<file path="config.mk">
export PLATFORM = asap7
export DESIGN_NAME = operand_fetch
export DESIGN_NICKNAME = d
export VERILOG_FILES = /design/src/rtl/cpu_pkg.sv /design/src/rtl/fetch_scoreboard.sv /design/src/rtl/operand_fetch.sv
export SDC_FILE = /design/constraint.sdc
export NUM_CORES = 1
export LEC_CHECK = 0
export BUFFER_PORTS_ARGS = -buffer_cell BUFx2_ASAP7_75t_R
export CAP_MARGIN = 40
export CORE_MARGIN = 2
export CORE_UTILIZATION = 50
export CORNER = WC
export DETAILED_ROUTE_END_ITERATION = 16
export PLACE_DENSITY = 0.79
export SLEW_MARGIN = 30
export SYNTH_ARGS = -nofsm -noshare
export SYNTH_HDL_FRONTEND = slang
export SYNTH_SLANG_ARGS = --single-unit
</file>
<file path="constraint.sdc">
# times in ps, capacitances in fF
create_clock -name clk -period 585 [get_ports clk]
set_input_delay 146.25 -clock clk [delete_from_list [all_inputs] [get_ports clk]]
set_output_delay 146.25 -clock clk [all_outputs]
set_load 0.5 [all_outputs]
</file>
<file path="src/rtl/cpu_pkg.sv">
// Shared constants and types for the operand fetch slice.
// Register file geometry and the fetch-state encoding.
package cpu_pkg;

  localparam int DATA_W      = 32;
  localparam int ADDR_W      = 5;
  localparam int NUM_ARCH    = 24;
  localparam int STALL_CNT_W = 16;

  typedef enum logic [1:0] {
    IDLE,
    READ,
    HOLD
  } fetch_state_e;

endpackage

</file>
<file path="src/rtl/fetch_scoreboard.sv">
// Pending-write scoreboard: one bit per readable register.
// Busy queries see a same-cycle write-back as already cleared.
module fetch_scoreboard
  import cpu_pkg::*;
#(
  parameter int AW   = ADDR_W,
  parameter int NREG = NUM_ARCH
) (
  input  logic          clk,
  input  logic          reset,
  input  logic          set_en,
  input  logic [AW-1:0] set_addr,
  input  logic          clr_en,
  input  logic [AW-1:0] clr_addr,
  input  logic [AW-1:0] q1_addr,
  input  logic [AW-1:0] q2_addr,
  output logic          q1_busy,
  output logic          q2_busy
);

  logic [NREG-1:0] sb;

  // Set is applied after clear so a same-edge pair leaves the bit set.
  always_ff @(posedge clk) begin
    if (reset) begin
      sb <= '0;
    end else begin
      if (clr_en && int'(clr_addr) < NREG)
        sb[clr_addr] <= 1'b0;
      if (set_en && int'(set_addr) < NREG)
        sb[set_addr] <= 1'b1;
    end
  end

  always_comb begin
    q1_busy = 1'b0;
    q2_busy = 1'b0;
    if (int'(q1_addr) < NREG)
      q1_busy = sb[q1_addr]
        && !(clr_en && clr_addr == q1_addr);
    if (int'(q2_addr) < NREG)
      q2_busy = sb[q2_addr]
        && !(clr_en && clr_addr == q2_addr);
  end

endmodule

</file>
<file path="src/rtl/operand_fetch.sv">
// Operand fetch: reads both sources, stalls on pending writes,
// forwards write-back data and hands operands to execute.
module operand_fetch
  import cpu_pkg::*;
#(
  parameter int DW   = DATA_W,
  parameter int AW   = ADDR_W,
  parameter int NREG = NUM_ARCH,
  parameter int SW   = STALL_CNT_W
) (
  input  logic          clk,
  input  logic          reset,
  input  logic          in_valid,
  output logic          in_ready,
  input  logic [DW-1:0] in_instr,
  input  logic [AW-1:0] in_rs,
  input  logic [AW-1:0] in_rt,
  input  logic [AW-1:0] in_rd,
  input  logic          in_writes_rd,
  output logic [AW-1:0] rf_read_address1,
  output logic [AW-1:0] rf_read_address2,
  input  logic [DW-1:0] rf_data_out1,
  input  logic [DW-1:0] rf_data_out2,
  input  logic          wb_valid,
  input  logic [AW-1:0] wb_address,
  input  logic [DW-1:0] wb_data,
  output logic          out_valid,
  input  logic          out_ready,
  output logic [DW-1:0] out_op_a,
  output logic [DW-1:0] out_op_b,
  output logic [DW-1:0] out_instr,
  output logic [AW-1:0] out_rd,
  output logic          out_writes_rd,
  output logic [SW-1:0] stall_cycles
);

  fetch_state_e  state;
  logic [DW-1:0] lat_instr;
  logic [AW-1:0] lat_rs;
  logic [AW-1:0] lat_rt;
  logic [AW-1:0] lat_rd;
  logic          lat_wr;
  logic          rs_busy;
  logic          rt_busy;
  logic          hazard;
  logic          issue;
  logic [DW-1:0] op_a;
  logic [DW-1:0] op_b;

  assign in_ready = (state == IDLE);
  assign hazard   = rs_busy || rt_busy;
  assign issue    = (state == READ) && !hazard;

  assign rf_read_address1 = (state == IDLE) ? '0 : lat_rs;
  assign rf_read_address2 = (state == IDLE) ? '0 : lat_rt;

  fetch_scoreboard #(
    .AW   (AW),
    .NREG (NREG)
  ) u_sb (
    .clk      (clk),
    .reset    (reset),
    .set_en   (issue && lat_wr),
    .set_addr (lat_rd),
    .clr_en   (wb_valid),
    .clr_addr (wb_address),
    .q1_addr  (lat_rs),
    .q2_addr  (lat_rt),
    .q1_busy  (rs_busy),
    .q2_busy  (rt_busy)
  );

  // Out-of-range reads as zero; a matching write-back wins over the array.
  always_comb begin
    op_a = rf_data_out1;
    op_b = rf_data_out2;
    if (int'(lat_rs) >= NREG)
      op_a = '0;
    else if (wb_valid && wb_address == lat_rs)
      op_a = wb_data;
    if (int'(lat_rt) >= NREG)
      op_b = '0;
    else if (wb_valid && wb_address == lat_rt)
      op_b = wb_data;
  end

  always_ff @(posedge clk) begin
    if (reset) begin
      state         <= IDLE;
      lat_instr     <= '0;
      lat_rs        <= '0;
      lat_rt        <= '0;
      lat_rd        <= '0;
      lat_wr        <= 1'b0;
      out_valid     <= 1'b0;
      out_op_a      <= '0;
      out_op_b      <= '0;
      out_instr     <= '0;
      out_rd        <= '0;
      out_writes_rd <= 1'b0;
      stall_cycles  <= '0;
    end else begin
      unique case (state)
        IDLE: begin
          if (in_valid) begin
            lat_instr <= in_instr;
            lat_rs    <= in_rs;
            lat_rt    <= in_rt;
            lat_rd    <= in_rd;
            lat_wr    <= in_writes_rd;
            state     <= READ;
          end
        end
        READ: begin
          if (hazard) begin
            if (stall_cycles != '1)
              stall_cycles <= stall_cycles + 1'b1;
          end else begin
            out_op_a      <= op_a;
            out_op_b      <= op_b;
            out_instr     <= lat_instr;
            out_rd        <= lat_rd;
            out_writes_rd <= lat_wr;
            out_valid     <= 1'b1;
            state         <= HOLD;
          end
        end
        HOLD: begin
          if (out_ready) begin
            out_valid <= 1'b0;
            state     <= IDLE;
          end
        end
        default: state <= IDLE;
      endcase
    end
  end

endmodule

</file>
==> key figures, run 1 <==
Placed design
  – Pre-CTS setup slack: -48.0 ps
  – Half-perimeter wire length after placement: about 3000 um
  – Gpl congestion: between 0.6 and 0.7
  – Placed cell area: around 170 um2
  – PortBufs: around 280

Timing
  – Final count of hold timing violations: 0
  – Final worst setup slack: 5.04 ps
  – Max Clock Skew: roughly 10 ps
  – Fin. max-slew vios: 0
  – Final Cycle Share: 0.991
  – RSZ-0062 raised after global routing: false
  – Achievable Freq: 1720 MHz
  – Setup violators final: 0
  – Worst rel slew slack: 0.329
  – Measured slew at the worst slew-check pin: about 210 ps
  – WHS: about 57 ps
  – Minimum clock period: a little under 600 ps

Run status
  – Status: complete, no violations

Clocking
  – H-tree Lvls: 4
  – Post-CTS Hold Buffers: 0
  – CTS root buf: BUFx4
  – CTS Buffer Depth: 2
  – CTS buffer count: 17
  – Clock sinks: 193
  – TritonCTS clock tree: done
  – Worst-skew pair later-pin latency: 131 ps
  – Clock Pin Slew Worst Setup and Hold Paths: approximately 28 ps

Critical path
  – R2R Path End: out_op_a[19]
  – Crit. End Element: flip-flop
  – CP peak stage delay: 105 ps
  – Most used cell, CP: BUFx6f
  – Critical path's top delay family: simple AND/OR/NAND/NOR gates
  – Cell breakdown of the critical path: BUFx3 -> OA211x2 -> OR4x1 -> NAND3x1 -> OA33x2 -> BUFx6f -> BUFx6f -> AND4x1 -> AO21x1
  – WS Path Type: flip-flop to flip-flop
  – Arrival time worst endpoint: roughly 690 ps
  – Critical path buffers and inverters: 3
  – Critical Path Source Type: flip-flop
  – Reg2Reg Depth: 9
  – Maximum net fanout on the critical path: 18
  – R2R Setup Slk: roughly 5.0 ps
  – Worst R2R Start: lat_rs[0]
  – Required time worst endpoint: ~690 ps
  – Slowest cell on the critical path: DFFHQNx1

Yosys
  – Sequential area share after synthesis: 0.361
  – FF+latch count, synth: ~190
  – Post-synthesis cell type count: 38
  – Yosys top cell by area: DFFHQNx1
  – Largest cells by area after synthesis: DFFHQNx1 36%, AO21x1 13%, BUFx2 8.8%
  – Post-Syn Nets: 1507
  – Top cells by count, synth: 226 x AO21x1, 195 x INVx1, 193 x DFFHQNx1
  – Most used DFF post-synth: DFFHQNx1
  – Post-Syn Area: about 160 um2
  – Most common cell in the netlist: AO21x1
  – Share of flip-flops with an asynchronous set or reset: 0
  – Post-synth top area share: 0.361
  – Syn_area_per_cell: roughly 0.12 um2
  – Cells after synthesis: around 1.4k
  – Warnings, synthesis: 1

Global route
  – Vias in the first global route: 11.1k
  – GRT Overall Usage: 0.103
  – First-pass GRT wire length: ~6000 um
  – Grt total ovfl: 0
  – Pin count of the biggest net entering global routing: 67

Worst hold path
  – Hold Path End: state[1]
  – Hold Crit Class: primary input to flip-flop
  – Worst hold path depth: 3
  – HP Start: out_ready

Power and ir drop
  – Leak pwr: around 2.4 uW
  – Comb pwr share: 0.314
  – PwrDens: just over 5000 nW/um2
  – Total power: approximately 900 uW
  – Clock share of power: 0.268
  – Sequential cell fraction of total power: 0.418
  – Sw Pwr: slightly below 300 uW
  – Peak supply drop: 0.00198 V
  – Internal: between 600 and 700 uW
  – Switching Fraction: 0.327

Floorplanning
  – DIE WIDTH: around 22 um
  – IO Count: 284
  – Die area: between 400 and 500 um2
  – Core area: 303 um2
  – Starting Density: 0.514
  – Die height: about 22 um
  – # rows: 64

Detailed routing
  – Vias after detailed routing: ~13k
  – Pre-Repair DR Iteration Count: 4
  – DRC Markers: 0
  – Final wirelength: 4210 um
  – Antenna Nets Post-Route: 0
  – Routed WL per cell: about 2.5 um
  – 1st-iter DRT viols: approximately 320
  – Vias per cell: 7.59

Cells and area
  – Share of layout cells above drive strength 1: 0.394
  – Final instance area: between 150 and 200 um2
  – Inserted Diodes: 0
  – Fin nets: about 1.7k
  – Final core utilization: 0.585
  – FILL cells: ~1.6k
  – Layout Area Growth over Synthesis: 13.9%

Flow run
  – Max Cap Viol: 0
-- cell families after synthesis --
logic type | after synthesis | synth area share
flip-flops | 193 | 0.361
buffers and inverters | 404 | 0.156
AO/OA/AOI/OAI | 400 | 0.262
XOR/XNOR | 7 | 0.00749
AND/OR/NAND/NOR | 349 | 0.214
-- what timing repair did --
item | 4_1_cts | 5_1_grt
resized for setup | 1 | 2
gates cloned | 0 | 1
endpoints found under the setup margin | 1 | 40
setup buffers | 0 | 0
pin swaps | 0 | 1
hold endpoints to repair | 0 | 0
-- worst min-delay path: cells and delay by family --
family | cells | cell delay [ps]
and+or+nand+nor | 1 | 25
buffers and inverters | 1 | 22
AOI/OAI and AO/OA | 1 | 13
-- layout by cell type (no fill, tap or decap), types with 11 or more instances in the layout --
master	synthesis	final
OA211x2	104	104
AO21x1	226	226
INVx1	195	194
AND4x1	69	69
OA21x2	13	13
AO22x1	12	12
OR3x1	19	19
BUFx6f	0	18
NAND2x1	37	37
BUFx2	188	315
OR4x1	11	11
DFFHQNx1	193	193
BUFx10	0	16
AND2x2	76	75
AOI21x1	18	18
AND3x1	22	22
NOR2x1	88	88
-- through the flow --
| step | setup TNS, ps | std cells |
|---|---|---|
| 2_1_floorplan | -295 | 1353 |
| 3_3_place_gp | -3314 | 1619 |
| 3_5_place_dp | -3675 | 1619 |
| 4_1_cts | 0 | 1650 |
| 5_1_grt | 0 | 1651 |
| 6_report | 0 | 1651 |
-- metal layers --
metal  vias to the layer above  global-route usage  routed length [um]  share of wire
M7                           -                   0                   0              0
M6                           0                   0                   0              0
M5                           0              0.0286                 181          0.043
M4                         159              0.0436                 622           0.15
M3                        1040               0.192                1890           0.45
M2                        6542               0.240                1510           0.36
M1                        4794                   -                   -              -
-- area by class of cell --
| type | count | area (um2) | area share |
|---|---|---|---|
| timing repair buffer | 347 | 26.9 | 0.152 |
| clock inverter | 14 | 3.00 | 0.0169 |
| multi-input combinational | 757 | 75.6 | 0.426 |
| sequential | 193 | 56.3 | 0.317 |
| inverter | 195 | 8.57 | 0.0483 |
| tap | 128 | 3.73 | 0.0210 |
| clock buffer | 17 | 3.37 | 0.0190 |
-- power groups by stage --
stage / registers (uW) / clock network, uW / logic (uW)
6_report: 375 / 241 / 282
5_1_grt: 377 / 252 / 296
4_1_cts: 375 / 242 / 279
3_5_place_dp: 387 / 0 / 278
3_3_place_gp: 386 / 0 / 276
2_1_floorplan: 384 / 0 / 242
-- worst max-delay path by stage --
| stage | start | to | slack, ps | cells past startpoint |
|---|---|---|---|---|
| floorplan | wb_address[1] | u_sb.sb[11] | -12 | 10 |
| detailed placement | wb_address[2] | stall_cycles[8] | -48 | 9 |
| finish | lat_rs[0] | out_op_a[19] | 5 | 9 |
| global placement | wb_address[2] | stall_cycles[7] | -44 | 9 |
| CTS | lat_rt[1] | stall_cycles[8] | 7 | 9 |
| global route | lat_rs[0] | out_op_a[28] | 3 | 9 |
-- flip-flops by register name, summed over array words and instances, names as in the netlist --
register	count
out_writes_rd	1
lat_rs	5
lat_instr	32
out_instr	32
lat_wr	1
state	2
lat_rd	5
out_op_b	32
lat_rt	5
out_op_a	32
u_sb.sb	24
out_valid	1
out_rd	5
stall_cycles	16
(Power assumes the default switching activity.)
==> inputs of run 2 (changes only) <==
--- a/config.mk
+++ b/config.mk
@@ -7,5 +7,4 @@
 export LEC_CHECK = 0
 export BUFFER_PORTS_ARGS = -buffer_cell BUFx2_ASAP7_75t_R
-export CAP_MARGIN = 40
 export CORE_MARGIN = 2
 export CORE_UTILIZATION = 50
==> constraint.sdc (replaced) <==
# times in ps, capacitances in fF
create_clock -name clk -period 585 [get_ports clk]
set_input_delay 146.25 -clock clk [delete_from_list [all_inputs] [get_ports clk]]
set_output_delay 146.25 -clock clk [all_outputs]
set_load 10 [all_outputs]
==> run 2 against run 1 <==
Sequential power about the same. Combinational power up 27%. Critical path depth is 1 higher. Highest routed layer unchanged. Largest cell class unchanged. Largest power group unchanged. Setup slack gained 3.9 ps. Clock power up 8.7%. Power increased by 11%. Clock skew grew 1.9 ps.
==> key figures, run 2 (synthesized netlist as in run 1, its figures left out) <==
Timing
  – Minimum clock period: 576 ps
  – Worst rel slew slack: 0.346
  – Final count of hold timing violations: 0
  – Measured slew at the worst slew-check pin: approximately 210 ps
  – Final setup TNS: 0 ps
  – WHS: 57.0 ps
  – Final Cycle Share: 0.985
  – Max Clock Skew: ~12 ps
  – Achievable Freq: 1740 MHz
  – Setup violators final: 0
  – Fin. max-slew vios: 0
  – RSZ-0062 raised after global routing: false

Cells and area
  – Fin nets: roughly 1.7k
  – Most common cell after layout, fill and taps aside: BUFx2
  – Final core utilization: 0.590
  – Inserted Diodes: 0
  – Most frequent cells in the layout: 320 x BUFx2, 226 x AO21x1, 194 x INVx1
  – Share of layout cells above drive strength 1: 0.396
  – Layout Area Growth over Synthesis: 14.8%

Clocking
  – TritonCTS clock tree: done
  – Setup Fix Bufs, Post-CTS: 0
  – CTS buffer count: 17
  – CTS Buffer Depth: 2
  – H-tree Lvls: 4
  – Clock Pin Slew Worst Setup and Hold Paths: about 29 ps
  – Clock sinks: approximately 190
  – Worst-skew pair later-pin latency: roughly 130 ps
  – CTS root buf: BUFx4

Detailed routing
  – 1st-iter DRT viols: 448
  – DR WL M4: roughly 600 um
  – Vias per cell: ~7.5
  – Routed length on M3: 1870 um
  – Routed WL per cell: 2.48 um
  – Antenna Nets Post-Route: 0
  – Final wirelength: between 4000 and 5000 um
  – M2 WL: 1470 um
  – DRC Markers: 0
  – Vias after detailed routing: roughly 12k
  – Pre-Repair DR Iteration Count: 4

Global route
  – First-pass GRT wire length: approximately 6200 um
  – GRT Overall Usage: 0.102
  – Pin count of the biggest net entering global routing: between 100 and 150
  – Grt total ovfl: 0
  – Vias in the first global route: 11.3k

Power and ir drop
  – Clock share of power: 0.263
  – Total power: between 900 and 1000 uW
  – Switching Fraction: 0.377
  – Comb pwr share: 0.360
  – Internal: between 600 and 700 uW
  – Peak supply drop: 0.00242 V
  – Sequential cell fraction of total power: 0.377
  – PwrDens: between 5000 and 6000 nW/um2
  – Leak pwr: about 2.4 uW
  – Sw Pwr: between 300 and 400 uW

Critical path
  – Crit. End Element: flip-flop
  – Slowest cell on the critical path: DFFHQNx1
  – CP peak stage delay: around 100 ps
  – Required time worst endpoint: 707 ps
  – Maximum net fanout on the critical path: 27
  – WS Path Type: flip-flop to flip-flop
  – Critical Path Source Type: flip-flop
  – Cell breakdown of the critical path: BUFx3 -> INVx1 -> AND2x2 -> AOI221x1 -> AOI21x1 -> OA33x2 -> BUFx5 -> BUFx2 -> OR3x1 -> AO21x2
  – Arrival time worst endpoint: between 600 and 700 ps

Placed design
  – Half-perimeter wire length after placement: roughly 3000 um
  – PortBufs: roughly 280
  – Gpl congestion: 0.598

Worst hold path
  – Hold Crit Class: primary input to flip-flop

Flow run
  – Max Cap Viol: 0

Floorplanning
  – IO Count: about 280
  – Core area: between 300 and 400 um2
  – # rows: between 60 and 70
  – Die area: between 400 and 500 um2
  – DIE WIDTH: ~22 um
  – Die height: around 22 um
  – Starting Density: 0.514

Run status
  – Status: complete, no violations
==> run 2: cell count changes in the layout (fill, tap and decap cells not counted), moves of 2 or more <==
cell     before  now
BUFx16f       0    2
BUFx2       315  320
BUFx5         2    6
BUFx6f       18   14
INVx3         2    0
INVx5         4    2
INVx6         1    3
==> run 2: what timing repair did <==
| item | 4_1_cts | 5_1_grt |
|---|---|---|
| hold buffers | 0 | 0 |
| endpoints found under the setup margin | 11 | 0 |
| gates resized for setup | 1 | 0 |
==> run 2: final timing paths <==
kind,cells after the start,startpoint,slack (ps),end
worst min-delay path,3,out_ready,57,state[1]
worst min register to register,1,stall_cycles[13],86,stall_cycles[13]
worst max register to register,10,lat_rt[2],9,stall_cycles[10]
worst max-delay path,10,lat_rt[2],9,stall_cycles[10]
==> run 2: area by class of cell <==
type                       instances  area [um2]
multi-input combinational        756        75.4
inverter                         195        8.57
clock inverter                    13        3.30
clock buffer                      19        3.88
fill                            1562         124
sequential                       193        56.3
timing repair buffer             353        27.7
tap                              128        3.73
==> run 2: metrics by stage <==
stage          setup WS, ps  std cells  area (um2)
2_1_floorplan         -11.8       1353         157
3_3_place_gp          -25.1       1623         171
3_5_place_dp          -33.0       1623         171
4_1_cts                22.0       1655         178
5_1_grt                1.85       1657         179
6_report               8.98       1657         179
==> run 2: routing by layer <==
metal / GRT usage / share of wire / vias up
M1: - / - / 4801
M2: 0.232 / 0.36 / 6542
M3: 0.199 / 0.46 / 985
M4: 0.0430 / 0.15 / 160
M5: 0.0252 / 0.041 / 0
M6: 0 / 0 / 0
M7: 0 / 0 / -
==> run 2: power groups by stage <==
stage | Clock [uW] | Combinational, uW | Sequential, uW
after floorplan | 0 | 322 | 384
after global placement | 0 | 354 | 386
after detailed placement | 0 | 356 | 386
after CTS | 264 | 358 | 375
after global routing | 274 | 372 | 376
final | 262 | 358 | 375
==> run 2: critical path: cells and delay by family, from the launching register on <==
family	cells	cell delay (ps)
buffers and inverters	4	195
AOI/OAI and AO/OA	4	175
DFF	1	104
and+or+nand+nor	2	85
==> inputs of run 3 (changes only) <==
Settings changed: SETUP_SLACK_MARGIN set to 50.0.
==> run 3 against run 2 <==
Via count rose by 2.5%. Combinational power rose by 12%. Maximum frequency rose by 1.8%. Final cell count rose by 1.7%. Non-clock buffer count rose by 26. Setup slack improved by 10 ps. Worst hold slack got worse by 2.5 ps. Power rose by 3.6%. Sequential share of layout area fell by 1.0 points. Clock skew fell by 0.80 ps. Cell area rose by 3.4%. Critical endpoint is now out_instr[22]. Largest power group is now combinational logic.
==> key figures, run 3 (synthesized netlist as in run 1, its figures left out) <==
Placed design
  – PortBufs: around 280
  – Half-perimeter wire length after placement: about 3000 um
  – Gpl congestion: 0.607
  – Placed cell count: around 1.6k

Critical path
  – Worst Setup SP: lat_rs[0]
  – Worst R2R Start: lat_rs[0]
  – WS Path Type: flip-flop to flip-flop
  – Arrival time worst endpoint: ~700 ps
  – Cell breakdown of the critical path: BUFx6f -> AND2x4 -> AO21x1 -> AOI221x1 -> AOI21x1 -> OA33x2 -> BUFx6f -> BUFx12f -> AO21x1 -> OA211x2
  – Slowest cell on the critical path: DFFHQNx1
  – Critical path buffers and inverters: 3
  – Required time worst endpoint: slightly above 700 ps
  – Maximum net fanout on the critical path: 21
  – R2R Path End: out_instr[22]
  – CP peak stage delay: ~110 ps
  – R2R Setup Slk: 19 ps
  – Crit. End Element: flip-flop
  – Reg2Reg Depth: 10
  – Critical path's top delay family: compound AO/OA/AOI/OAI gates
  – Critical Path Source Type: flip-flop

Timing
  – Measured slew at the worst slew-check pin: 215 ps
  – Fin. max-slew vios: 0
  – Max Clock Skew: between 10 and 15 ps
  – Worst rel slew slack: 0.329
  – WHS: 54.5 ps
  – Final count of hold timing violations: 0
  – Minimum clock period: 566 ps
  – Setup violators final: 0
  – Achievable Freq: about 1800 MHz
  – Final Cycle Share: 0.967
  – RSZ-0062 raised after global routing: true

Cells and area
  – Fin nets: roughly 1.7k
  – Non-Filler Instances: between 1.5k and 2k
  – Footprint of the multi-input gates: between 70 and 80 um2
  – Register area: about 56 um2
  – Most common cell after layout, fill and taps aside: BUFx2
  – Most frequent cells in the layout: 323 x BUFx2, 225 x AO21x1, 194 x INVx1
  – Share of layout cells above drive strength 1: 0.415
  – FILL cells: about 1.6k
  – Layout Area Growth over Synthesis: 18.7%
  – Inserted Diodes: 0

Run status
  – Status: complete, no violations

Clocking
  – Clock Pin Slew Worst Setup and Hold Paths: ~30 ps
  – H-tree Lvls: 4
  – Clock sinks: around 190
  – CTS Buffer Depth: 2
  – Post-CTS Hold Buffers: 0
  – CTS buffer count: 17
  – Worst-skew pair later-pin latency: around 130 ps
  – CTS root buf: BUFx4
  – TritonCTS clock tree: done

Worst hold path
  – Hold Crit Class: primary input to flip-flop
  – Worst hold path depth: 3
  – HP Start: out_ready
  – Hold Path End: state[1]

Power and ir drop
  – Leak pwr: between 2 and 3 uW
  – Peak supply drop: roughly 0.0022 V
  – PwrDens: roughly 5600 nW/um2

Floorplanning
  – DIE WIDTH: between 20 and 25 um
  – # rows: 64
  – Core area: between 300 and 400 um2
  – Starting Density: 0.514
  – Die area: 469 um2
  – IO Count: between 200 and 300
  – Die height: between 20 and 25 um

Detailed routing
  – Antenna Nets Post-Route: 0
  – DRC Markers: 0
  – Vias per cell: 7.60
  – Final wirelength: 4290 um
  – Routed WL per cell: between 2 and 3 um
  – 1st-iter DRT viols: 397
  – Pre-Repair DR Iteration Count: 4
  – Vias after detailed routing: roughly 13k

Flow run
  – Max Cap Viol: 0

Global route
  – Grt total ovfl: 0
  – Vias in the first global route: 11.2k
  – First-pass GRT wire length: 6270 um
  – GRT Overall Usage: 0.105
  – Pin count of the biggest net entering global routing: 88
run 3: cell types whose count changed in the layout (fill, tap and decap cells not counted), sizes merged:
cell	change
BUF	+25
CKINVDC	+2
INV	-1
AO33	+2
run 3: layer usage:
layer  vias to the layer above  part of all wire  wire length, um  GRT usage
M1                        4866                 -                -          -
M2                        6726              0.35             1490      0.227
M3                        1030              0.47             2000      0.211
M4                         179              0.15              629     0.0468
M5                           2             0.041              177     0.0269
M6                           0                 0                0          0
M7                           -                 0                0          0
run 3: through the flow:
step           utilization  power, uW  instance area, um2  setup slack, ps  TNS, ps
2_1_floorplan            -        711                 158            -11.6     -361
3_3_place_gp         0.566        746                 172            -26.1    -1898
3_5_place_dp         0.567        749                 172            -31.1    -2341
4_1_cts              0.602       1020                 183             27.9        0
5_1_grt              0.610       1060                 185             8.35        0
6_report             0.610       1030                 185             19.3        0
run 3: power by group:
group          leakage [uW]  internal (uW)  switching (uW)
Sequential            0.507            359            15.1
Clock                 0.109            116             140
Combinational          1.92            161             237
Total                  2.54            636             392
run 3: final cells by class:
cell class	instances	share of cell area
Clock buffer	18	0.0188
Tap cell	128	0.0202
Timing Repair Buffer	379	0.175
Sequential cell	193	0.304
Multi-Input combinational cell	758	0.414
Clock inverter	14	0.0214
Inverter	195	0.0464
run 3: how the worst max path moves through the flow:
| stage | end | slack (ps) | cells past startpoint |
|---|---|---|---|
| detailed placement | out_instr[3] | -31 | 10 |
| finish | out_instr[22] | 19 | 10 |
| CTS | u_sb.sb[6] | 28 | 9 |
| global route | out_op_a[7] | 8 | 10 |
| floorplan | u_sb.sb[11] | -12 | 10 |
| global placement | out_instr[14] | -26 | 10 |
run 3: what timing repair did:
action | 4_1_cts | 5_1_grt
cloned | 4 | 2
resized for setup | 39 | 23
setup buffers | 13 | 7
hold endpoints to repair | 0 | 0
pin swaps | 17 | 11
setup endpoints to repair | 154 | 153
run 3: worst register-to-register path, stage delays in order (launching register included):
cell and delay [ps]:
DFFHQNx1 114, BUFx6f 52, AND2x4 31, AO21x1 36, AOI221x1 36, AOI21x1 23
OA33x2 87, BUFx6f 47, BUFx12f 33, AO21x1 42, OA211x2 53
